This run uses the ASAP7 PDK with modified .lib files. The gates' delay, capacitance and power values were changed, so the results differ from those of the original ASAP7. The other PDK files (.lef, .gds, wire RC) are unchanged.

File: src/rtl/bits_serializer_if.sv
`default_nettype none
// ============================================================================
//  Module   : bits_serializer_if
//  Brief    : Word-in / bit-out handshake bundle for bits_serializer.
//             I_last / O_last exist only with BITS_SERIALIZER_LAST_EN.
//  Revision : 1.0 - initial release
// ============================================================================
interface bits_serializer_if #(
    parameter int M = 8
);
    logic         bypass;
    logic [M-1:0] I;
    logic         I_vld;
    logic         I_rdy;
    logic         O;
    logic         O_vld;
    logic         O_rdy;
`ifdef BITS_SERIALIZER_LAST_EN
    logic         I_last;
    logic         O_last;

    modport master (output bypass, I, I_vld, I_last, O_rdy,
                    input  I_rdy, O, O_vld, O_last);
    modport slave  (input  bypass, I, I_vld, I_last, O_rdy,
                    output I_rdy, O, O_vld, O_last);
`else
    modport master (output bypass, I, I_vld, O_rdy,
                    input  I_rdy, O, O_vld);
    modport slave  (input  bypass, I, I_vld, O_rdy,
                    output I_rdy, O, O_vld);
`endif
endinterface
`default_nettype wire

File: src/rtl/bits_serializer.sv
`default_nettype none
// ============================================================================
//  Module   : bits_serializer
//  Brief    : Serialises the low N bits of each word (or one bypass bit) onto
//             a 1-bit valid/ready stream. Optional macro BITS_SERIALIZER_LAST_EN.
//  Revision : 1.0 - initial release
// ============================================================================
module bits_serializer #(
    parameter int N                = 2,
    parameter int M                = 8,
    parameter int LSB_FIRST        = 1,
    parameter int BYPASS_SELECTION = 1
) (
    input  wire logic         clk,
    input  wire logic         rst_n,
    bits_serializer_if.slave  bus
);

    localparam int                  c_CNT_W    = (N > 1) ? $clog2(N) : 1;
    localparam logic [c_CNT_W-1:0]  c_LAST_IDX = c_CNT_W'(N - 1);

    typedef enum logic [0:0] {
        ST_EMPTY = 1'b0,
        ST_SHIFT = 1'b1
    } state_t;

    state_t               r_state,  w_state_nxt;
    logic [N-1:0]         r_word,   w_word_nxt;
    logic                 r_bypass, w_bypass_nxt;
    logic [c_CNT_W-1:0]   r_cnt,    w_cnt_nxt;
    logic [c_CNT_W-1:0]   r_k_last, w_k_last_nxt;
    logic                 r_o,      w_o_nxt;
    logic                 w_last_bit;
    logic                 w_i_rdy;
    logic                 w_accept;
    logic                 w_xfer;
`ifdef BITS_SERIALIZER_LAST_EN
    logic                 r_last_flag, w_last_flag_nxt;
    logic                 r_o_last,    w_o_last_nxt;
`endif

    generate
        if (M > N) begin : g_unused_msbs
            logic [M-N-1:0] w_unused_msbs;
            assign w_unused_msbs = bus.I[M-1:N];
        end
    endgenerate

    function automatic logic f_pick(input logic [N-1:0]       word,
                                    input logic [c_CNT_W-1:0] cnt,
                                    input logic               byp);
        logic bit_v;
        bit_v = 1'b0;
        for (int b = 0; b < N; b++) begin
            if (byp) begin
                if (b == BYPASS_SELECTION) bit_v = word[b];
            end else if (LSB_FIRST != 0) begin
                if (b == int'(cnt)) bit_v = word[b];
            end else begin
                if (b == N - 1 - int'(cnt)) bit_v = word[b];
            end
        end
        return bit_v;
    endfunction

    assign w_last_bit = (r_cnt == r_k_last);
    // Ready looks through to O_rdy so a new word can follow the last bit gaplessly
    assign w_i_rdy    = rst_n && ((r_state == ST_EMPTY) || (bus.O_rdy && w_last_bit));
    assign w_accept   = bus.I_vld && w_i_rdy;
    assign w_xfer     = (r_state == ST_SHIFT) && bus.O_rdy;

    always_comb begin
        w_state_nxt  = r_state;
        w_word_nxt   = r_word;
        w_bypass_nxt = r_bypass;
        w_cnt_nxt    = r_cnt;
        w_k_last_nxt = r_k_last;
        w_o_nxt      = r_o;
`ifdef BITS_SERIALIZER_LAST_EN
        w_last_flag_nxt = r_last_flag;
`endif
        if (w_accept) begin
            w_state_nxt  = ST_SHIFT;
            w_word_nxt   = bus.I[N-1:0];
            w_bypass_nxt = bus.bypass;
            w_cnt_nxt    = '0;
            w_k_last_nxt = bus.bypass ? '0 : c_LAST_IDX;
            w_o_nxt      = f_pick(bus.I[N-1:0], '0, bus.bypass);
`ifdef BITS_SERIALIZER_LAST_EN
            w_last_flag_nxt = bus.I_last;
`endif
        end else if (w_xfer) begin
            if (w_last_bit) begin
                w_state_nxt = ST_EMPTY;
                w_cnt_nxt   = '0;
                w_o_nxt     = 1'b0;
            end else begin
                w_cnt_nxt   = r_cnt + 1'b1;
                w_o_nxt     = f_pick(r_word, w_cnt_nxt, r_bypass);
            end
        end
`ifdef BITS_SERIALIZER_LAST_EN
        w_o_last_nxt = (w_state_nxt == ST_SHIFT) && w_last_flag_nxt &&
                       (w_cnt_nxt == w_k_last_nxt);
`endif
    end

    always_ff @(posedge clk) begin
        if (!rst_n) begin
            r_state  <= ST_EMPTY;
            r_word   <= '0;
            r_bypass <= 1'b0;
            r_cnt    <= '0;
            r_k_last <= '0;
            r_o      <= 1'b0;
`ifdef BITS_SERIALIZER_LAST_EN
            r_last_flag <= 1'b0;
            r_o_last    <= 1'b0;
`endif
        end else begin
            r_state  <= w_state_nxt;
            r_word   <= w_word_nxt;
            r_bypass <= w_bypass_nxt;
            r_cnt    <= w_cnt_nxt;
            r_k_last <= w_k_last_nxt;
            r_o      <= w_o_nxt;
`ifdef BITS_SERIALIZER_LAST_EN
            r_last_flag <= w_last_flag_nxt;
            r_o_last    <= w_o_last_nxt;
`endif
        end
    end

    assign bus.I_rdy = w_i_rdy;
    assign bus.O     = r_o;
    assign bus.O_vld = (r_state == ST_SHIFT);
`ifdef BITS_SERIALIZER_LAST_EN
    assign bus.O_last = r_o_last;
`endif

endmodule
`default_nettype wire
File: src/flat_wrapper.sv
// flat-port wrapper written by rule: the top's interface ports become plain ports
module bits_serializer_flat 
#(
    parameter int N                = 2,
    parameter int M                = 8,
    parameter int LSB_FIRST        = 1,
    parameter int BYPASS_SELECTION = 1
)
  (clk, rst_n, bus_bypass, bus_I, bus_I_vld, bus_O_rdy, bus_I_rdy, bus_O, bus_O_vld);
  bits_serializer_if #(.M(M)) bus_i ();
  input  wire logic clk;
  input  wire logic rst_n;
  input wire logic [$bits(bus_i.bypass)-1:0] bus_bypass;
  input wire logic [$bits(bus_i.I)-1:0] bus_I;
  input wire logic [$bits(bus_i.I_vld)-1:0] bus_I_vld;
  input wire logic [$bits(bus_i.O_rdy)-1:0] bus_O_rdy;
  output wire logic [$bits(bus_i.I_rdy)-1:0] bus_I_rdy;
  output wire logic [$bits(bus_i.O)-1:0] bus_O;
  output wire logic [$bits(bus_i.O_vld)-1:0] bus_O_vld;
  assign bus_i.bypass = bus_bypass;
  assign bus_i.I = bus_I;
  assign bus_i.I_vld = bus_I_vld;
  assign bus_i.O_rdy = bus_O_rdy;
  assign bus_I_rdy = bus_i.I_rdy;
  assign bus_O = bus_i.O;
  assign bus_O_vld = bus_i.O_vld;
  bits_serializer #(.N(N), .M(M), .LSB_FIRST(LSB_FIRST), .BYPASS_SELECTION(BYPASS_SELECTION)) u_core (.clk(clk), .rst_n(rst_n), .bus(bus_i));
endmodule
File: config.mk
export PLATFORM = asap7
export DESIGN_NAME = bits_serializer_flat
export DESIGN_NICKNAME = d
export VERILOG_FILES = /design/src/rtl/bits_serializer_if.sv /design/src/rtl/bits_serializer.sv /design/src/flat_wrapper.sv
export SDC_FILE = /design/constraint.sdc
export NUM_CORES = 1
export LEC_CHECK = 0
export ABC_CLOCK_PERIOD_IN_PS = 455
export BUFFER_PORTS_ARGS = -buffer_cell BUFx2_ASAP7_75t_R
export CORE_AREA = 1 1 5.1 5.3
export CORNER = TC
export DETAILED_ROUTE_END_ITERATION = 16
export DIE_AREA = 0 0 6.1 6.3
export PLACE_DENSITY_LB_ADDON = 0.2
export SETUP_SLACK_MARGIN = 20.0
export SLEW_MARGIN = 20
export SYNTH_ARGS = -nofsm -noshare
export SYNTH_HDL_FRONTEND = slang
export SYNTH_SLANG_ARGS = --single-unit
export TC_NLDM_LIB_FILES = /design/modified/asap7sc7p5t_AO_RVT_TT_nldm_211120.lib /design/modified/asap7sc7p5t_INVBUF_RVT_TT_nldm_220122.lib /design/modified/asap7sc7p5t_OA_RVT_TT_nldm_211120.lib /design/modified/asap7sc7p5t_SIMPLE_RVT_TT_nldm_211120.lib /design/modified/asap7sc7p5t_SEQ_RVT_TT_nldm_220123.lib
File: constraint.sdc
# times in ps, capacitances in fF
create_clock -name clk -period 455 [get_ports clk]
set_clock_uncertainty 20 [all_clocks]
set_input_delay 91 -clock clk [delete_from_list [all_inputs] [get_ports clk]]
set_output_delay 91 -clock clk [all_outputs]
set_load 3 [all_outputs]
File: asap7_excerpts/config.mk
# Some lines of asap7/config.mk
# The design's config.mk overrides what is set with ?=.
export DONT_USE_CELLS          = *x1p*_ASAP7* *xp*_ASAP7*
export DONT_USE_CELLS          += SDF* ICG*
export PLACE_DENSITY ?= 0.60
export MIN_ROUTING_LAYER       ?= M2
export MIN_CLK_ROUTING_LAYER   ?= M4
export MAX_ROUTING_LAYER       ?= M7
File: asap7_excerpts/tech.lef
# Some lines of asap7/lef/asap7_tech_1x_201209.lef
LAYER M2
  TYPE ROUTING ;
  DIRECTION HORIZONTAL ;
  WIDTH 0.018 ;
  PITCH 0.045 0.036 ;
END M2
LAYER M3
  TYPE ROUTING ;
  DIRECTION VERTICAL ;
  PITCH 0.036 ;
  WIDTH 0.018 ;
END M3
LAYER M4
  TYPE ROUTING ;
  DIRECTION HORIZONTAL ;
  PITCH 0.048 ;
  WIDTH 0.024 ;
END M4
LAYER M5
  TYPE ROUTING ;
  DIRECTION VERTICAL ;
  PITCH 0.048 ;
  WIDTH 0.024 ;
END M5
LAYER M6
  TYPE ROUTING ;
  DIRECTION HORIZONTAL ;
  PITCH 0.064 ;
  WIDTH 0.032 ;
END M6
LAYER M7
  TYPE ROUTING ;
  DIRECTION VERTICAL ;
  PITCH 0.064 ;
  WIDTH 0.032 ;
  TYPE ROUTING ;
  DIRECTION VERTICAL ;
END M7
# Some lines of asap7/lef/asap7sc7p5t_28_R_1x_220121a.lef
SITE asap7sc7p5t
  CLASS CORE ;
  SIZE 0.054 BY 0.270 ;
END asap7sc7p5t
File: asap7_excerpts/setRC.tcl
# Some lines of asap7/setRC.tcl
# kohm/um and fF/um, for estimates until the routed wires are extracted.
set_layer_rc -layer M2 -resistance 4.62311E-02 -capacitance 1.84542E-01
set_layer_rc -layer M3 -resistance 3.63251E-02 -capacitance 1.53955E-01
set_layer_rc -layer M4 -resistance 2.03083E-02 -capacitance 1.89434E-01
set_layer_rc -layer M5 -resistance 1.93005E-02 -capacitance 1.71593E-01
set_layer_rc -layer M6 -resistance 1.18619E-02 -capacitance 1.76146E-01
set_layer_rc -layer M7 -resistance 1.25311E-02 -capacitance 1.47030E-01
set_wire_rc -signal -resistance 3.23151E-02 -capacitance 1.73323E-01
set_wire_rc -clock -resistance 5.13971E-02 -capacitance 1.44549E-01
File: asap7_excerpts/modified/cells.lib
/* Modified .lib (not the original ASAP7 values) */
/* An excerpt, not the whole library; the values are the modified ones that the flow read. It holds,
   for a selection of cell families, the type with the most total area after synthesis of the first
   run. Some cells of the worst setup path after layout of the first run are included. Some of that
   path's arcs have their delay table, with only the index points near the path's slews and loads.
   Of an arc's conditions, only those that set its delay on the path are kept. Further tables are
   examples, with their first few index points only. Units and nominal conditions, the same in each
   file, are given once. Everything else is left out. */
/* /design/modified/asap7sc7p5t_AO_RVT_TT_nldm_211120.lib (modified) */
library (asap7sc7p5t_AO_RVT_TT_nldm_211120) {
  delay_model : table_lookup;
  capacitive_load_unit (1,ff);
  leakage_power_unit : "1pW";
  time_unit : "1ps";
  voltage_unit : "1V";
  nom_voltage : 0.7;
  lu_table_template (delay_template_7x7_x1) {
    variable_1 : input_net_transition;
    variable_2 : total_output_net_capacitance;
  }
  power_lut_template (power_template_7x7_x1) {
    variable_1 : input_transition_time;
    variable_2 : total_output_net_capacitance;
  }
  cell (AO21x1_ASAP7_75t_R) {
    area : 0.08748;
    pin (Y) {
      direction : output;
      function : "(A1 * A2) + (B)";
      max_capacitance : 46.08;
      timing () {
        related_pin : "A2";
        timing_sense : positive_unate;
        timing_type : combinational;
        cell_fall (delay_template_7x7_x1) {
          index_1 ("10, 20, 40, 80");
          index_2 ("0.72, 1.44, 2.88");
          values ( \
            "31.2942, 35.9451, 43.8392", \
            "35.9414, 40.5796, 48.6146", \
            "43.5452, 48.3825, 56.6971", \
            "54.1073, 59.1074, 67.5336" \
          );
        }
      }
    }
    pin (A1) {
      direction : input;
      capacitance : 0.745074;
    }
    pin (A2) {
      direction : input;
      capacitance : 0.763827;
    }
    pin (B) {
      direction : input;
      capacitance : 0.764788;
    }
  }
  cell (AOI21x1_ASAP7_75t_R) {
    area : 0.11664;
    leakage_power () {
      value : 102.837;
    }
    pin (Y) {
      direction : output;
      function : "(!A1 * !B) + (!A2 * !B)";
      max_capacitance : 23.04;
      internal_power () {
        related_pin : "B";
        when : "(!A1 * !A2)";
        rise_power (power_template_7x7_x1) {
          index_1 ("5, 10");
          index_2 ("0.36, 0.72");
          values ( \
            "0.25873, 0.262756", \
            "0.25287, 0.257877" \
          );
        }
      }
    }
    pin (A1) {
      direction : input;
      capacitance : 1.49078;
    }
    pin (A2) {
      direction : input;
      capacitance : 1.29081;
    }
    pin (B) {
      direction : input;
      capacitance : 1.52006;
    }
  }
}
/* /design/modified/asap7sc7p5t_INVBUF_RVT_TT_nldm_220122.lib (modified) */
library (asap7sc7p5t_INVBUF_RVT_TT_nldm_211120) {
  lu_table_template (delay_template_7x7_x1) {
    variable_1 : input_net_transition;
    variable_2 : total_output_net_capacitance;
  }
  cell (BUFx2_ASAP7_75t_R) {
    area : 0.0729;
    pin (Y) {
      direction : output;
      function : "A";
      max_capacitance : 92.16;
      timing () {
        related_pin : "A";
        timing_sense : positive_unate;
        timing_type : combinational;
        cell_fall (delay_template_7x7_x1) {
          index_1 ("5, 10");
          index_2 ("2.88, 5.76");
          values ( \
            "37.2256, 46.3303", \
            "40.1787, 49.2844" \
          );
        }
      }
    }
    pin (A) {
      direction : input;
      capacitance : 0.603735;
    }
  }
  cell (BUFx6f_ASAP7_75t_R) {
    area : 0.1458;
    leakage_power () {
      value : 372.438;
    }
    pin (Y) {
      direction : output;
      function : "A";
      max_capacitance : 184.32;
    }
    pin (A) {
      direction : input;
      capacitance : 1.35924;
    }
  }
  cell (INVx1_ASAP7_75t_R) {
    area : 0.04374;
    leakage_power () {
      value : 42.4618;
    }
    pin (Y) {
      direction : output;
      function : "!A";
      max_capacitance : 46.08;
      timing () {
        related_pin : "A";
        timing_sense : negative_unate;
        timing_type : combinational;
        cell_rise (delay_template_7x7_x1) {
          index_1 ("5, 10");
          index_2 ("0.72, 1.44, 2.88");
          values ( \
            "12.8473, 18.3047, 28.9704", \
            "16.1808, 21.6056, 32.202" \
          );
        }
      }
    }
    pin (A) {
      direction : input;
      capacitance : 0.725316;
    }
  }
}
/* /design/modified/asap7sc7p5t_OA_RVT_TT_nldm_211120.lib (modified) */
library (asap7sc7p5t_OA_RVT_TT_nldm_211120) {
  lu_table_template (delay_template_7x7_x1) {
    variable_1 : input_net_transition;
    variable_2 : total_output_net_capacitance;
  }
  cell (OA31x2_ASAP7_75t_R) {
    area : 0.2187;
    leakage_power () {
      value : 105.117;
    }
    pin (Y) {
      direction : output;
      function : "(A1 * B1) + (A2 * B1) + (A3 * B1)";
      max_capacitance : 92.16;
      timing () {
        related_pin : "A1";
        timing_sense : positive_unate;
        timing_type : combinational;
        cell_rise (delay_template_7x7_x1) {
          index_1 ("5, 10");
          index_2 ("1.44, 2.88");
          values ( \
            "32.4258, 37.1227", \
            "34.0975, 38.7855" \
          );
        }
      }
    }
    pin (A1) {
      direction : input;
      capacitance : 0.855303;
    }
    pin (A2) {
      direction : input;
      capacitance : 0.859727;
    }
    pin (A3) {
      direction : input;
      capacitance : 1.03173;
    }
    pin (B1) {
      direction : input;
      capacitance : 0.486746;
    }
  }
}
/* /design/modified/asap7sc7p5t_SIMPLE_RVT_TT_nldm_211120.lib (modified) */
library (asap7sc7p5t_SIMPLE_RVT_TT_nldm_211120) {
  lu_table_template (delay_template_7x7_x1) {
    variable_1 : input_net_transition;
    variable_2 : total_output_net_capacitance;
  }
  power_lut_template (power_template_7x7_x1) {
    variable_1 : input_transition_time;
    variable_2 : total_output_net_capacitance;
  }
  cell (AND2x2_ASAP7_75t_R) {
    area : 0.08748;
    leakage_power () {
      value : 113.837;
    }
    pin (Y) {
      direction : output;
      function : "(A * B)";
      max_capacitance : 92.16;
      timing () {
        related_pin : "B";
        timing_sense : positive_unate;
        timing_type : combinational;
        cell_fall (delay_template_7x7_x1) {
          index_1 ("10, 20, 40");
          index_2 ("1.44, 2.88");
          values ( \
            "22.7677, 26.1905", \
            "26.8098, 30.2103", \
            "33.9159, 37.4344" \
          );
        }
      }
    }
    pin (A) {
      direction : input;
      capacitance : 0.68149;
    }
    pin (B) {
      direction : input;
      capacitance : 0.742114;
    }
  }
  cell (NAND2x2_ASAP7_75t_R) {
    area : 0.1458;
    leakage_power () {
      value : 98.5343;
    }
    pin (Y) {
      direction : output;
      function : "(!A) + (!B)";
      max_capacitance : 92.16;
      timing () {
        related_pin : "A";
        timing_sense : negative_unate;
        timing_type : combinational;
        cell_rise (delay_template_7x7_x1) {
          index_1 ("5, 10, 20");
          index_2 ("1.44, 2.88, 5.76");
          values ( \
            "19.6883, 25.4872, 36.4036", \
            "22.9229, 28.6427, 39.8999", \
            "29.8841, 35.6979, 46.8636" \
          );
        }
      }
    }
    pin (A) {
      direction : input;
      capacitance : 1.99893;
    }
    pin (B) {
      direction : input;
      capacitance : 2.1211;
    }
  }
  cell (NOR3x1_ASAP7_75t_R) {
    area : 0.16038;
    leakage_power () {
      value : 79.6331;
    }
    pin (Y) {
      direction : output;
      function : "(!A * !B * !C)";
      max_capacitance : 46.08;
      timing () {
        related_pin : "A";
        timing_sense : negative_unate;
        timing_type : combinational;
        cell_rise (delay_template_7x7_x1) {
          index_1 ("5, 10, 20");
          index_2 ("0.72, 1.44");
          values ( \
            "13.4701, 17.8621", \
            "15.4498, 19.9636", \
            "18.9731, 24.164" \
          );
        }
      }
    }
    pin (A) {
      direction : input;
      capacitance : 1.78954;
    }
    pin (B) {
      direction : input;
      capacitance : 1.73837;
    }
    pin (C) {
      direction : input;
      capacitance : 1.67987;
    }
  }
  cell (OR3x1_ASAP7_75t_R) {
    area : 0.08748;
    leakage_power () {
      value : 64.2112;
    }
    pin (Y) {
      direction : output;
      function : "(A) + (B) + (C)";
      max_capacitance : 46.08;
      timing () {
        related_pin : "A";
        timing_sense : positive_unate;
        timing_type : combinational;
        cell_rise (delay_template_7x7_x1) {
          index_1 ("5, 10, 20");
          index_2 ("0.72, 1.44, 2.88");
          values ( \
            "16.6309, 20.4562, 27.7259", \
            "18.7255, 22.5436, 29.8248", \
            "22.3193, 26.1466, 33.4357" \
          );
        }
      }
      internal_power () {
        related_pin : "C";
        rise_power (power_template_7x7_x1) {
          index_1 ("5, 10, 20");
          index_2 ("0.72, 1.44");
          values ( \
            "0.0965984, 0.10064", \
            "0.0930368, 0.0970033", \
            "0.0893297, 0.0924312" \
          );
        }
      }
    }
    pin (A) {
      direction : input;
      capacitance : 0.644745;
    }
    pin (B) {
      direction : input;
      capacitance : 0.602838;
    }
    pin (C) {
      direction : input;
      capacitance : 0.603149;
    }
  }
  cell (XNOR2x1_ASAP7_75t_R) {
    area : 0.17496;
    leakage_power () {
      value : 137.085;
    }
    pin (Y) {
      direction : output;
      function : "(A * B) + (!A * !B)";
      max_capacitance : 46.08;
      timing () {
        related_pin : "B";
        timing_sense : positive_unate;
        timing_type : combinational;
        when : "A";
        cell_fall (delay_template_7x7_x1) {
          index_1 ("40, 80, 160");
          index_2 ("1.44, 2.88");
          values ( \
            "38.3967, 44.024", \
            "48.4423, 54.1076", \
            "62.1406, 68.0712" \
          );
        }
      }
    }
    pin (A) {
      direction : input;
      capacitance : 1.79308;
    }
    pin (B) {
      direction : input;
      capacitance : 1.78929;
    }
  }
}
/* /design/modified/asap7sc7p5t_SEQ_RVT_TT_nldm_220123.lib (modified) */
library (asap7sc7p5t_SEQ_RVT_TT_nldm_220123) {
  lu_table_template (delay_template_7x7) {
    variable_1 : input_net_transition;
    variable_2 : total_output_net_capacitance;
  }
  power_lut_template (passive_power_template_7x1) {
    variable_1 : input_transition_time;
  }
  cell (DFFHQNx1_ASAP7_75t_R) {
    area : 0.2916;
    leakage_power () {
      value : 174.6;
    }
    pin (QN) {
      direction : output;
      function : "IQN";
      max_capacitance : 46.08;
      timing () {
        related_pin : "CLK";
        timing_sense : non_unate;
        timing_type : rising_edge;
        cell_fall (delay_template_7x7) {
          index_1 ("20, 40");
          index_2 ("0.72, 1.44, 2.88");
          values ( \
            "63.0084, 69.5493, 79.9429", \
            "70.0554, 76.5861, 86.9776" \
          );
        }
      }
    }
    pin (CLK) {
      direction : input;
      capacitance : 0.631399;
      internal_power () {
        when : "(!D * !QN)";
        fall_power (passive_power_template_7x1) {
          index_1 ("5, 10, 20");
          values ( \
            "0.436116, 0.433508, 0.429025" \
          );
        }
      }
    }
    pin (D) {
      direction : input;
      capacitance : 0.743233;
    }
    ff (IQN,IQNN) {
      clocked_on : "CLK";
      next_state : "!D";
    }
  }
}
# results with the modified .lib
* Word-level counts from Yosys, hierarchy flattened
Cells that the tools add are included. Widths: inputs -> output; s select.
Storage, ports and cells: word-level logic and storage cells 30, flip-flop bits (word level) 7, memories kept 0, latch bits 0, output and inout bits 3, input bits 13, bits in read-only memories 0, bits in writable memories 0
Operators by class: magnitude comparators 0, reduce and logical (&&, ||, !) cells 9, multiplexer cells 11, shifts and indexed selects 0, add/subtract/negate cells 1, divide/modulo/power cells 0, eq/ne operators 1, bitwise logic cells 2, multiply operators 0
Operators with widths (count):
- $mux 1 | 11
- $logic_and 1x1->1 | 4
- $reduce_bool 2->1 | 2
- $not 1->1 | 2
- $reduce_and 2->1 | 1
- $reduce_or 2->1 | 1
- $add 1x1->1 const B | 1
- $eq 1x1->1 | 1
- $logic_or 1x1->1 | 1

* Longest topological paths before layout
Gate-level depths: netlist of the first run.
depth in word-level cells 7, depth in mapped cells 5

* Worst setup path before layout of the first run
No wires, ideal clock.
path kind register to register, from register u_core.r_cnt, to register u_core.r_bypass, path buffers 1, data required time 409.2 ps, stages on the path, launching flop included 6, path slack 104.1 ps, setup time 25.8 ps, data arrival time 305.1 ps, cell sequence DFFHQNx1 > XNOR2x1 > AO32x1 > BUFx6f > NAND2x2 > OA211x2
On the way: cells in the longest elaborated chain, start to end 5
RTL lines:
- from (decl) | RTL line bits_serializer.sv:30 | logic [c_CNT_W-1:0] r_cnt, w_cnt_nxt;
- from (signal assigned) | RTL line bits_serializer.sv:124 | r_cnt <= w_cnt_nxt;
- $eq 1x1->1 | RTL line bits_serializer.sv:66 | assign w_last_bit = (r_cnt == r_k_last);
- $logic_and 1x1->1 | RTL line bits_serializer.sv:68 | assign w_i_rdy = rst_n && ((r_state == ST_EMPTY) || (bus.O_rdy && w_last_bit));
- $logic_or 1x1->1 | RTL line bits_serializer.sv:68
- $logic_and 1x1->1 | RTL line bits_serializer.sv:68
- $logic_and 1x1->1 | RTL line bits_serializer.sv:69 | assign w_accept = bus.I_vld && w_i_rdy;
- to (signal assigned) | RTL line bits_serializer.sv:123 | r_bypass <= w_bypass_nxt;
- to (decl) | RTL line bits_serializer.sv:29 | logic r_bypass, w_bypass_nxt;
No other way between the ends. A chain may end at the register's enable or synchronous reset.

* Worst setup path in the final report of the first run
from register u_core.r_k_last, to output port bus_I_rdy
On the way: cells in the longest elaborated chain, start to end 4
RTL lines:
- from (decl) | RTL line bits_serializer.sv:31 | logic [c_CNT_W-1:0] r_k_last, w_k_last_nxt;
- from (signal assigned) | RTL line bits_serializer.sv:125 | r_k_last <= w_k_last_nxt;
- $eq 1x1->1 | RTL line bits_serializer.sv:66
- $logic_and 1x1->1 | RTL line bits_serializer.sv:68
- $logic_or 1x1->1 | RTL line bits_serializer.sv:68
- $logic_and 1x1->1 | RTL line bits_serializer.sv:68
- to (decl) | RTL line flat_wrapper.sv:17 | output wire logic [$bits(bus_i.I_rdy)-1:0] bus_I_rdy;
No other way between the ends.

* The excerpt's cells in the synthesized netlist of the first run
Cells by type:
- DFFHQNx1 | count 7, area 2.041 µm²
- OR3x1 | count 5, area 0.437 µm²
- AOI21x1 | count 3, area 0.350 µm²
- NOR3x1 | count 2, area 0.321 µm²
- INVx1 | count 7, area 0.306 µm²
- NAND2x2 | count 2, area 0.292 µm²
- AO21x1 | count 3, area 0.262 µm²
- OA31x2 | count 1, area 0.219 µm²
- XNOR2x1 | count 1, area 0.175 µm²
- BUFx6f | count 1, area 0.146 µm²
- AND2x2 | count 1, area 0.087 µm²
- other types (8) | count 11, area 1.079 µm²
- total | count 44, area 5.715 µm²

* Worst setup path after layout of the first run, arc by arc
Extracted parasitics: loads include the wires, and delays are computed at the effective capacitance, not at the whole load.
Start of the path: path kind register to output, launch clock arrival 71.4 ps
Arc by arc:
- DFFHQNx1 | timing arc CLK -> QN, edges rise -> fall, input wire delay 0.0 ps, input transition 30.0 ps, load 2.69 fF, cell delay 81.9 ps, arrival at the output 153.3 ps
- XNOR2x1 | timing arc B -> Y, edges fall -> fall, input wire delay 0.2 ps, input transition 42.6 ps, load 2.49 fF, cell delay 43.0 ps, arrival at the output 196.6 ps
- AO21x1 | timing arc A2 -> Y, edges fall -> fall, input wire delay 0.2 ps, input transition 32.4 ps, load 1.54 fF, cell delay 46.0 ps, arrival at the output 242.8 ps
- AND2x2 | timing arc B -> Y, edges fall -> fall, input wire delay 0.0 ps, input transition 25.3 ps, load 0.63 fF, cell delay 26.7 ps, arrival at the output 269.5 ps
- BUFx2 | timing arc A -> Y, edges fall -> fall, input wire delay 0.0 ps, input transition 9.0 ps, load 3.10 fF, cell delay 40.2 ps, arrival at the output 309.7 ps
At the end point: data arrival time 309.9 ps, data required time 344.0 ps, path slack 34.1 ps

# results with the modified .lib
==> run metrics, run 1 <==
vias in the first global route=between 400 and 500; Port Buffer Count=9; first-pass GRT wire length=between 150 and 200 µm; Avg WL per Cell=0.977 µm; row cnt=15; worst r2r src=u_core.r_cnt$_SDFFE_PP0P_; worst path bufs/invs=1; crit start category=flip-flop; leakage=4.48 nW; # resized after CTS=0; DRC violations left=0; cell accounting for the most synthesized area=DFFHQNx1; clock tree buffer depth=2; cell family with most CP delay=flip-flops; Post-Syn Instances=44; final hold vios=0; die height=~6.3 µm; Synth Register Bits=7; Detail Placement HPWL=71.1 µm; Slew headroom=0.476; Max-Cap Viols=0; routed length on M4=9 µm; synth warn=1; core area=16.4 µm²; Yosys top cell area share=0.357; fraction of the mapped netlist area in adder cells=0; simple-gate portion of the synthesized area=0.245; DRT iter0 DRCs=0; Slew @ Worst Pin=168 ps; complex-gate fraction of the synthesized area=0.278; Root Buffer=BUFx2; # setup viols final=0; Routed WL=86 µm; Tot Pwr=44.3 µW; Critical Path RT=344 ps; crit end category=primary output; worst min path class=in -> reg; Area contributors post-synth=DFFHQNx1 36%, OR3x1 7.7%, AOI21x1 6.1%; Yosys cell types=19; max incr delay on CP=82 ps; via-per-instance ratio=4.69; Ant. Diodes=0; crit path launch=u_core.r_k_last$_SDFFE_PN0P_; Core Util, Final=0.463; synth cell count leaders=7 x DFFHQNx1, 7 x INVx1, 5 x OR3x1; post-synthesis average cell area=about 0.13 µm²; critical path fanouts, max=3; outcome=completed; via count=413; die footprint=between 30 and 40 µm²; global route overflow=0; routed wl M3=35 µm; Die X=6.10 µm; initial core utilization=0.348; sequential-to-total area share from yosys stat=0.357; Top FF cell, synth=DFFHQNx1; Crit Path Category=reg -> out; Mapped Nets=57; GRT Total Usage=0.0331; fin crit period=roughly 420 ps; Final ANT Viol Nets=0; Clk Latency, worst-skew pair=71 ps; Clock Sinks=7; Final TNS setup=0 ps; Max Slew Vio Count=0; Detailed Routing Iterations Pass 1=1; FFs w/ async S/R, synth=0; share of cells above drive strength 1=0.466; GPL Wtd Cong=0.475; Fmax=around 2400 MHz; XOR/XNOR share of the synthesized area=0.0306; largest net degree at the start of global routing=10; largest family of logic cells by synthesized area=compound AO/OA/AOI/OAI gates; period utilization=0.925; Clock transition at path regs=~30 ps; Mapped Area=5.72 µm²; cts bufs inserted=3; slowest cell on the critical path=DFFHQNx1; area growth from synthesis to layout=32.9%; I/O Pins=16; CTS tree=built; CP cell instances=XNOR2x1 -> AO21x1 -> AND2x2 -> BUFx2; arrival time worst endpoint=approximately 310 ps; H-tree depth=1; DRT M2 WL=34 µm; power density over the cells=5830 nW/µm²; Min-Delay Startpoint=bus_I_vld; Final nets=between 70 and 80; RSZ-0062 raised after global routing=false; VDD IR max=between 0.001 and 0.0015 V
==> worst paths after layout <==
path	cells after the start	slack, ps	endpoint
worst max-delay path	4	34	bus_I_rdy
worst min-delay path	2	42	u_core.bus.O_vld$_SDFFE_PN0P_
worst max register to register	4	60	u_core.r_word[1]$_SDFFE_PN0P_
worst min register to register	2	90	u_core.r_word[0]$_SDFFE_PN0P_
==> routing by layer <==
metal,part of all wire,track usage,up-vias
M1,-,-,174
M7,0,0,-
M3,0.41,0.0513,19
M6,0,0,0
M5,0.070,0.0196,0
M2,0.40,0.0626,211
M4,0.10,0.0344,9
==> what timing repair did <==
item	4_1_cts	5_1_grt
setup endpoints to repair	1	1
pin swaps	0	0
hold buffers	0	0
setup buffers	1	1
==> cell usage in the layout, fill, tap and decap left out <==
cell and n:
AND2x2 1, AND3x1 1, AO21x1 3, AO21x2 2
AO32x1 1, AOI21x1 3, BUFx2 12, BUFx3 2
BUFx4 1, DFFHQNx1 7, INVx1 7, INVx2 1
NAND2x2 2, NOR3x1 2, OA211x2 1, OA21x2 2
OA31x2 1, OAI21x1 1, OR2x2 2, OR3x1 5
XNOR2x1 1
==> per-stage QoR <==
| stage | area (µm²) | setup WS, ps | hold slack [ps] | cells |
|---|---|---|---|---|
| global placement | 7.10 | 26.3 | 89.7 | 82 |
| finish | 7.60 | 34.1 | 42.0 | 88 |
| global route | 7.60 | 23.4 | 38.2 | 88 |
| detailed placement | 7.10 | 27.4 | 91.0 | 82 |
| CTS | 7.51 | 26.0 | 40.8 | 87 |
| floorplan | 5.72 | 104 | 74.6 | 44 |
==> sequential cells by signal, summed over array words and instances (netlist names) <==
signal and cells:
u_core.r_bypass 1, u_core.r_k_last 1, u_core.r_cnt 1, u_core.bus.O 1
u_core.bus.O_vld 1, u_core.r_word 2
==> worst register-to-register path, stage delays in order, from the launching register on <==
cell and delay (ps):
DFFHQNx1 82, XNOR2x1 42, AO32x1 120, NOR3x1 69
AO21x2 57
==> cell type report <==
type	instances	area [µm²]
fillers	94	8.81
clock buffers	4	0.321
flip-flops and latches	7	2.04
inverters	8	0.365
multi-input cells	28	3.16
repair buffers	11	0.831
well taps	30	0.875
==> report_power, final <==
group	internal [mW]	leakage, nW	switching [mW]	total, mW
sequential	0.0153	1.20	0.00145	0.0168
combinational	0.00465	2.99	0.00603	0.0107
clock	0.00888	0.295	0.00796	0.0168
total	0.0288	4.48	0.0154	0.0443
==> cells by family after synthesis <==
kind of cell,Yosys count
simple gates,13
xor+xnor,1
flops,7
buf+inv,9
compound gates,14
No activity file was read; power rests on OpenSTA's default activity.
==> run 2, diff against run 1 <==
--- a/config.mk
+++ b/config.mk
@@ -5,8 +5,10 @@
 export SDC_FILE = /design/constraint.sdc
 export NUM_CORES = 1
 export LEC_CHECK = 0
+export ABC_AREA = 1
 export ABC_CLOCK_PERIOD_IN_PS = 455
 export BUFFER_PORTS_ARGS = -buffer_cell BUFx2_ASAP7_75t_R
+export CAP_MARGIN = 10
 export CORE_AREA = 1 1 5.1 5.3
 export CORNER = TC
 export DETAILED_ROUTE_END_ITERATION = 16
==> constraint.sdc (replaced) <==
# times in ps, capacitances in fF
create_clock -name clk -period 455 [get_ports clk]
set_clock_uncertainty 20 [all_clocks]
set_input_delay 91 -clock clk [delete_from_list [all_inputs] [get_ports clk]]
set_output_delay 91 -clock clk [all_outputs]
set_load 1 [all_outputs]
# results with the modified .lib
==> run metrics, run 2 <==
outcome=completed; H-tree depth=1; first-pass GRT wire length=148 µm; critical path fanouts, max=4; initial core utilization=0.345; Port Buffer Count=9; GPL Wtd Cong=between 0.4 and 0.5; period utilization=0.919; worst min path class=in -> reg; cell accounting for the most synthesized area=DFFHQNx1; Post-CTS Hold Fix Bufs=0; Detailed Routing Iterations Pass 1=1; die footprint=38.4 µm²; Root Buffer=BUFx2; Area contributors post-synth=DFFHQNx1 36%, OAI21x1 10%, INVx1 9.3%; clock tree buffer depth=2; sequential-to-total area share from yosys stat=0.361; fin cells=92; final hold vios=0; Final ANT Viol Nets=0; cts bufs inserted=3; slowest cell on the critical path=DFFHQNx1; DRC violations left=0; Die X=around 6.1 µm; VDD IR max=about 0.00089 V; Final TNS setup=0 ps; Top FF cell, synth=DFFHQNx1; Fmax=approximately 2400 MHz; Slew @ Worst Pin=68.4 ps; leakage=4.79 nW; arrival time worst endpoint=around 310 ps; Max Slew Vio Count=0; Critical Path RT=344 ps; post-synthesis average cell area=roughly 0.12 µm²; RSZ-0062 raised after global routing=false; Ant. Diodes=0; Synth Register Bits=7; Routed WL=between 80 and 90 µm; Clk Latency, worst-skew pair=71 ps; largest net degree at the start of global routing=7; synth warn=1; GRT Total Usage=0.0321; CTS tree=built; Mapped Nets=60; Clock transition at path regs=roughly 31 ps; Core Util, Final=0.468; top-count cell post-synth=INVx1; CP cell instances=XOR2x1 -> OAI21x1 -> AND2x2 -> BUFx2; Yosys cell types=14; I/O Pins=16; DRT iter0 DRCs=0; Crit Path Category=reg -> out; crit start category=flip-flop; Slew headroom=0.786; Avg WL per Cell=0.913 µm; share of cells above drive strength 1=0.387; area growth from synthesis to layout=35.8%; # setup viols final=0; core area=roughly 16 µm²; crit end category=primary output; Detail Placement HPWL=70.3 µm; power density over the cells=5500 nW/µm²; Yosys top cell area share=0.361; post-place setup slack=93.4 ps; max incr delay on CP=94 ps; Max-Cap Viols=0; row cnt=15; commonest non-fill, non-tap cells in the layout=12 x INVx1, 12 x BUFx2, 7 x DFFHQNx1, 5 x OAI21x1, 4 x AND2x2; FFs w/ async S/R, synth=0; Final nets=76; die height=~6.3 µm; max FFs per register=2; fin crit period=418 ps; global route overflow=0; synth cell count leaders=12 x INVx1, 7 x DFFHQNx1, 5 x OAI21x1; final worst-path setup slack=37.0 ps; Clock Sinks=7; via-per-instance ratio=4.26; via count=392; Mapped Area=5.66 µm²; Inst Count DP=86; vias in the first global route=between 300 and 400; Top reg by flops=u_core.r_word; Post-Syn Instances=47
==> run 2: changes by cell type after synthesis, sizes merged, moves of 2 or more <==
| cell | previous run | this run |
|---|---|---|
| OR3 | 5 | 0 |
| OAI21 | 1 | 5 |
| NOR3 | 2 | 0 |
| AO21 | 5 | 3 |
| NAND2 | 2 | 0 |
| INV | 8 | 14 |
| AND2 | 1 | 4 |
| AND3 | 1 | 3 |
| NOR2 | 0 | 3 |
| OAI22 | 0 | 3 |
| OR2 | 2 | 0 |
==> run 2: metal layers <==
layer / routed length [µm] / GRT usage
M7: 0 / 0
M6: 0 / 0
M5: 5 / 0.0261
M4: 9 / 0.0229
M3: 34 / 0.0513
M2: 34 / 0.0613
==> run 2: power breakdown <==
group	internal, mW	leakage, nW	switching, mW
clock network	0.00889	0.295	0.00808
logic	0.00384	3.31	0.00551
registers	0.0149	1.19	0.00105
total	0.0276	4.79	0.0146
==> run 2: area by class of cell <==
| class | instances | area, µm² |
|---|---|---|
| Inverter | 14 | 0.729 |
| Fill cell | 107 | 8.72 |
| Sequential cell | 7 | 2.04 |
| Multi-Input combinational cell | 26 | 2.89 |
| Tap cell | 30 | 0.875 |
| Timing Repair Buffer | 11 | 0.831 |
| Clock buffer | 4 | 0.321 |
==> run 2: logic make-up (layout without fill, tap and decap cells) <==
logic type	Yosys count	in the layout	share of synthesized area
XOR/XNOR	1	1	0.0309
AND/OR/NAND/NOR	10	10	0.175
flip-flops	7	7	0.361
AO/OA/AOI/OAI	15	15	0.304
buffers and inverters	14	29	0.129
==> run 2: worst max-delay path, delay by kind of cell, from the launching register on <==
kind / cells / cell delay, ps
AO/OA/AOI/OAI: 1 / 32
XOR/XNOR: 1 / 48
buffers and inverters: 1 / 32
flip-flops: 1 / 94
AND/OR/NAND/NOR: 1 / 30
==> run 2: per-stage QoR <==
step           instance area [µm²]  total power [mW]  hold WS (ps)
2_1_floorplan                 5.66            0.0230          45.6
3_3_place_gp                  7.19            0.0256          48.6
3_5_place_dp                  7.19            0.0256          48.8
4_1_cts                       7.51            0.0420          25.6
5_1_grt                       7.68            0.0436          23.2
6_report                      7.68            0.0422          25.9
==> run 2: final timing paths <==
| path | from | to | slack [ps] | cells past startpoint |
|---|---|---|---|---|
| setup / recovery | u_core.r_cnt$_SDFFE_PP0P_ | bus_I_rdy | 37 | 4 |
| hold / removal | bus_bypass | u_core.r_k_last$_SDFFE_PN0P_ | 26 | 2 |
| setup reg to reg | u_core.r_cnt$_SDFFE_PP0P_ | u_core.bus.O_vld$_SDFFE_PN0P_ | 109 | 6 |
| hold reg to reg | u_core.r_word[0]$_SDFFE_PN0P_ | u_core.r_word[0]$_SDFFE_PN0P_ | 48 | 1 |
==> run 2: repair_timing <==
item	CTS	global route
endpoints found under the setup margin	0	1
gates resized for setup	0	0
setup buffers	0	2
==> run 3, diff against run 2 <==
--- a/config.mk
+++ b/config.mk
@@ -5,7 +5,6 @@
 export SDC_FILE = /design/constraint.sdc
 export NUM_CORES = 1
 export LEC_CHECK = 0
-export ABC_AREA = 1
 export ABC_CLOCK_PERIOD_IN_PS = 455
 export BUFFER_PORTS_ARGS = -buffer_cell BUFx2_ASAP7_75t_R
 export CAP_MARGIN = 10
# results with the modified .lib
==> run metrics, run 3 (same netlist as run 1, synthesis figures left out) <==
outcome=completed; worst min path class=in -> reg; Crit Path Category=reg -> out; Critical Path RT=344 ps; Pint=about 29 µW; initial core utilization=0.348; largest net degree at the start of global routing=10; period utilization=0.921; crit start category=flip-flop; final hold vios=0; DRT iter0 DRCs=4; share of cells above drive strength 1=0.456; Die X=6.10 µm; GRT Total Usage=0.0327; Reg2Reg Depth=4; Max Slew Vio Count=0; Hold WS=between 40 and 50 ps; Root Buffer=BUFx2; commonest non-fill, non-tap cell in the layout=BUFx2; Post-CTS Hold Fix Bufs=0; fillers=93; Critical Path Sink=bus_I_rdy; H-tree depth=1; max incr delay on CP=86 ps; Routed WL=83 µm; VDD IR max=0.00127 V; Detailed Routing Iterations Pass 1=2; fin crit period=419 ps; FF-to-FF setup slack=55 ps; leakage=about 4.4 nW; row cnt=15; GPL Wtd Cong=about 0.47; # setup viols final=0; Clock Sinks=7; DRC violations left=0; logic gate share of total power=0.224; final worst-path setup slack=35.9 ps; Clk Latency, worst-skew pair=72 ps; fin cells=87; Avg WL per Cell=roughly 0.95 µm; critical path fanouts, max=3; Slew headroom=0.477; global route overflow=0; Min-Delay Startpoint=bus_I_vld; via-per-instance ratio=~4.6; vias in the first global route=405; Reg2Reg Capture Point=u_core.r_word[1]$_SDFFE_PN0P_; post-layout instance area=7.51 µm²; die footprint=38.4 µm²; DP Area=7.10 µm²; Clock transition at path regs=around 30 ps; crit path launch=u_core.r_k_last$_SDFFE_PN0P_; CP cell instances=XNOR2x1 -> AO21x1 -> AND2x2 -> BUFx2; clock tree buffer depth=2; arrival time worst endpoint=around 310 ps; Final ANT Viol Nets=0; RSZ-0062 raised after global routing=false; Sw Share=0.342; power density over the cells=between 5000 and 6000 nW/µm²; Final nets=71; Port Buffer Count=9; area growth from synthesis to layout=31.4%; first-pass GRT wire length=between 100 and 150 µm; worst r2r src=u_core.r_cnt$_SDFFE_PP0P_; Final TNS setup=0 ps; Clock power frac=0.388; Sw Pwr=14.8 µW; Slew @ Worst Pin=167 ps; via count=397; I/O Pins=16; Detail Placement HPWL=71.1 µm; cts bufs inserted=3; Max-Cap Viols=0; Top reg by flops=u_core.r_word; commonest non-fill, non-tap cells in the layout=12 x BUFx2, 7 x INVx1, 7 x DFFHQNx1, 5 x OR3x1; core area=16.4 µm²; die height=6.30 µm; crit end category=primary output; Inst Count DP=between 80 and 90; max FFs per register=2; post-place setup slack=27.4 ps; CTS tree=built; slowest cell on the critical path=DFFHQNx1; Ant. Diodes=0; sequential power share=0.388; Fmax=2390 MHz
run 3: power groups by stage:
stage / sequential [mW] / combinational (mW) / clock, mW
3_3_place_gp: 0.0175 / 0.00966 / 0
2_1_floorplan: 0.0173 / 0.00772 / 0
4_1_cts: 0.0169 / 0.00971 / 0.0171
5_1_grt: 0.0170 / 0.0102 / 0.0178
6_report: 0.0168 / 0.00972 / 0.0168
3_5_place_dp: 0.0175 / 0.00968 / 0
run 3: repair_timing:
item,in CTS,in global routing
endpoints found under the setup margin,0,1
resized for setup,0,0
setup buffers,0,1
run 3: metrics by stage:
stage / power, mW / utilization
3_3_place_gp: 0.0271 / 0.433
5_1_grt: 0.0450 / 0.458
4_1_cts: 0.0437 / 0.452
3_5_place_dp: 0.0272 / 0.433
2_1_floorplan: 0.0250 / -
6_report: 0.0434 / 0.458
run 3: cell type report:
type | count | area [µm²] | share of cell area
clock buffers | 4 | 0.321 | 0.0427
inverters | 8 | 0.365 | 0.0485
multi-input cells | 28 | 3.16 | 0.421
flip-flops and latches | 7 | 2.04 | 0.272
well taps | 30 | 0.875 | 0.117
repair buffers | 10 | 0.744 | 0.0990
run 3: how the worst min path moves through the flow:
stage	cells past startpoint	slack (ps)	endpoint
after floorplan	1	75	u_core.bus.O_vld$_SDFFE_PN0P_
after global placement	2	90	u_core.r_k_last$_SDFFE_PN0P_
after detailed placement	2	91	u_core.r_word[0]$_SDFFE_PN0P_
after CTS	2	41	u_core.bus.O_vld$_SDFFE_PN0P_
after global routing	2	38	u_core.bus.O_vld$_SDFFE_PN0P_
final	2	42	u_core.bus.O_vld$_SDFFE_PN0P_
run 3: layer usage:
layer | vias up | GRT usage | routed length [µm]
M1 | 172 | - | -
M4 | 9 | 0.0344 | 12
M5 | 0 | 0.0196 | 6
M2 | 190 | 0.0605 | 30
M7 | - | 0 | 0
M6 | 0 | 0 | 0
M3 | 26 | 0.0513 | 34
run 3: worst max-delay path: cells and delay by family (launching register included):
kind            cells  cell delay (ps)
flops               1               86
compound gates      1               46
xor+xnor            1               44
buf+inv             1               33
simple gates        1               27
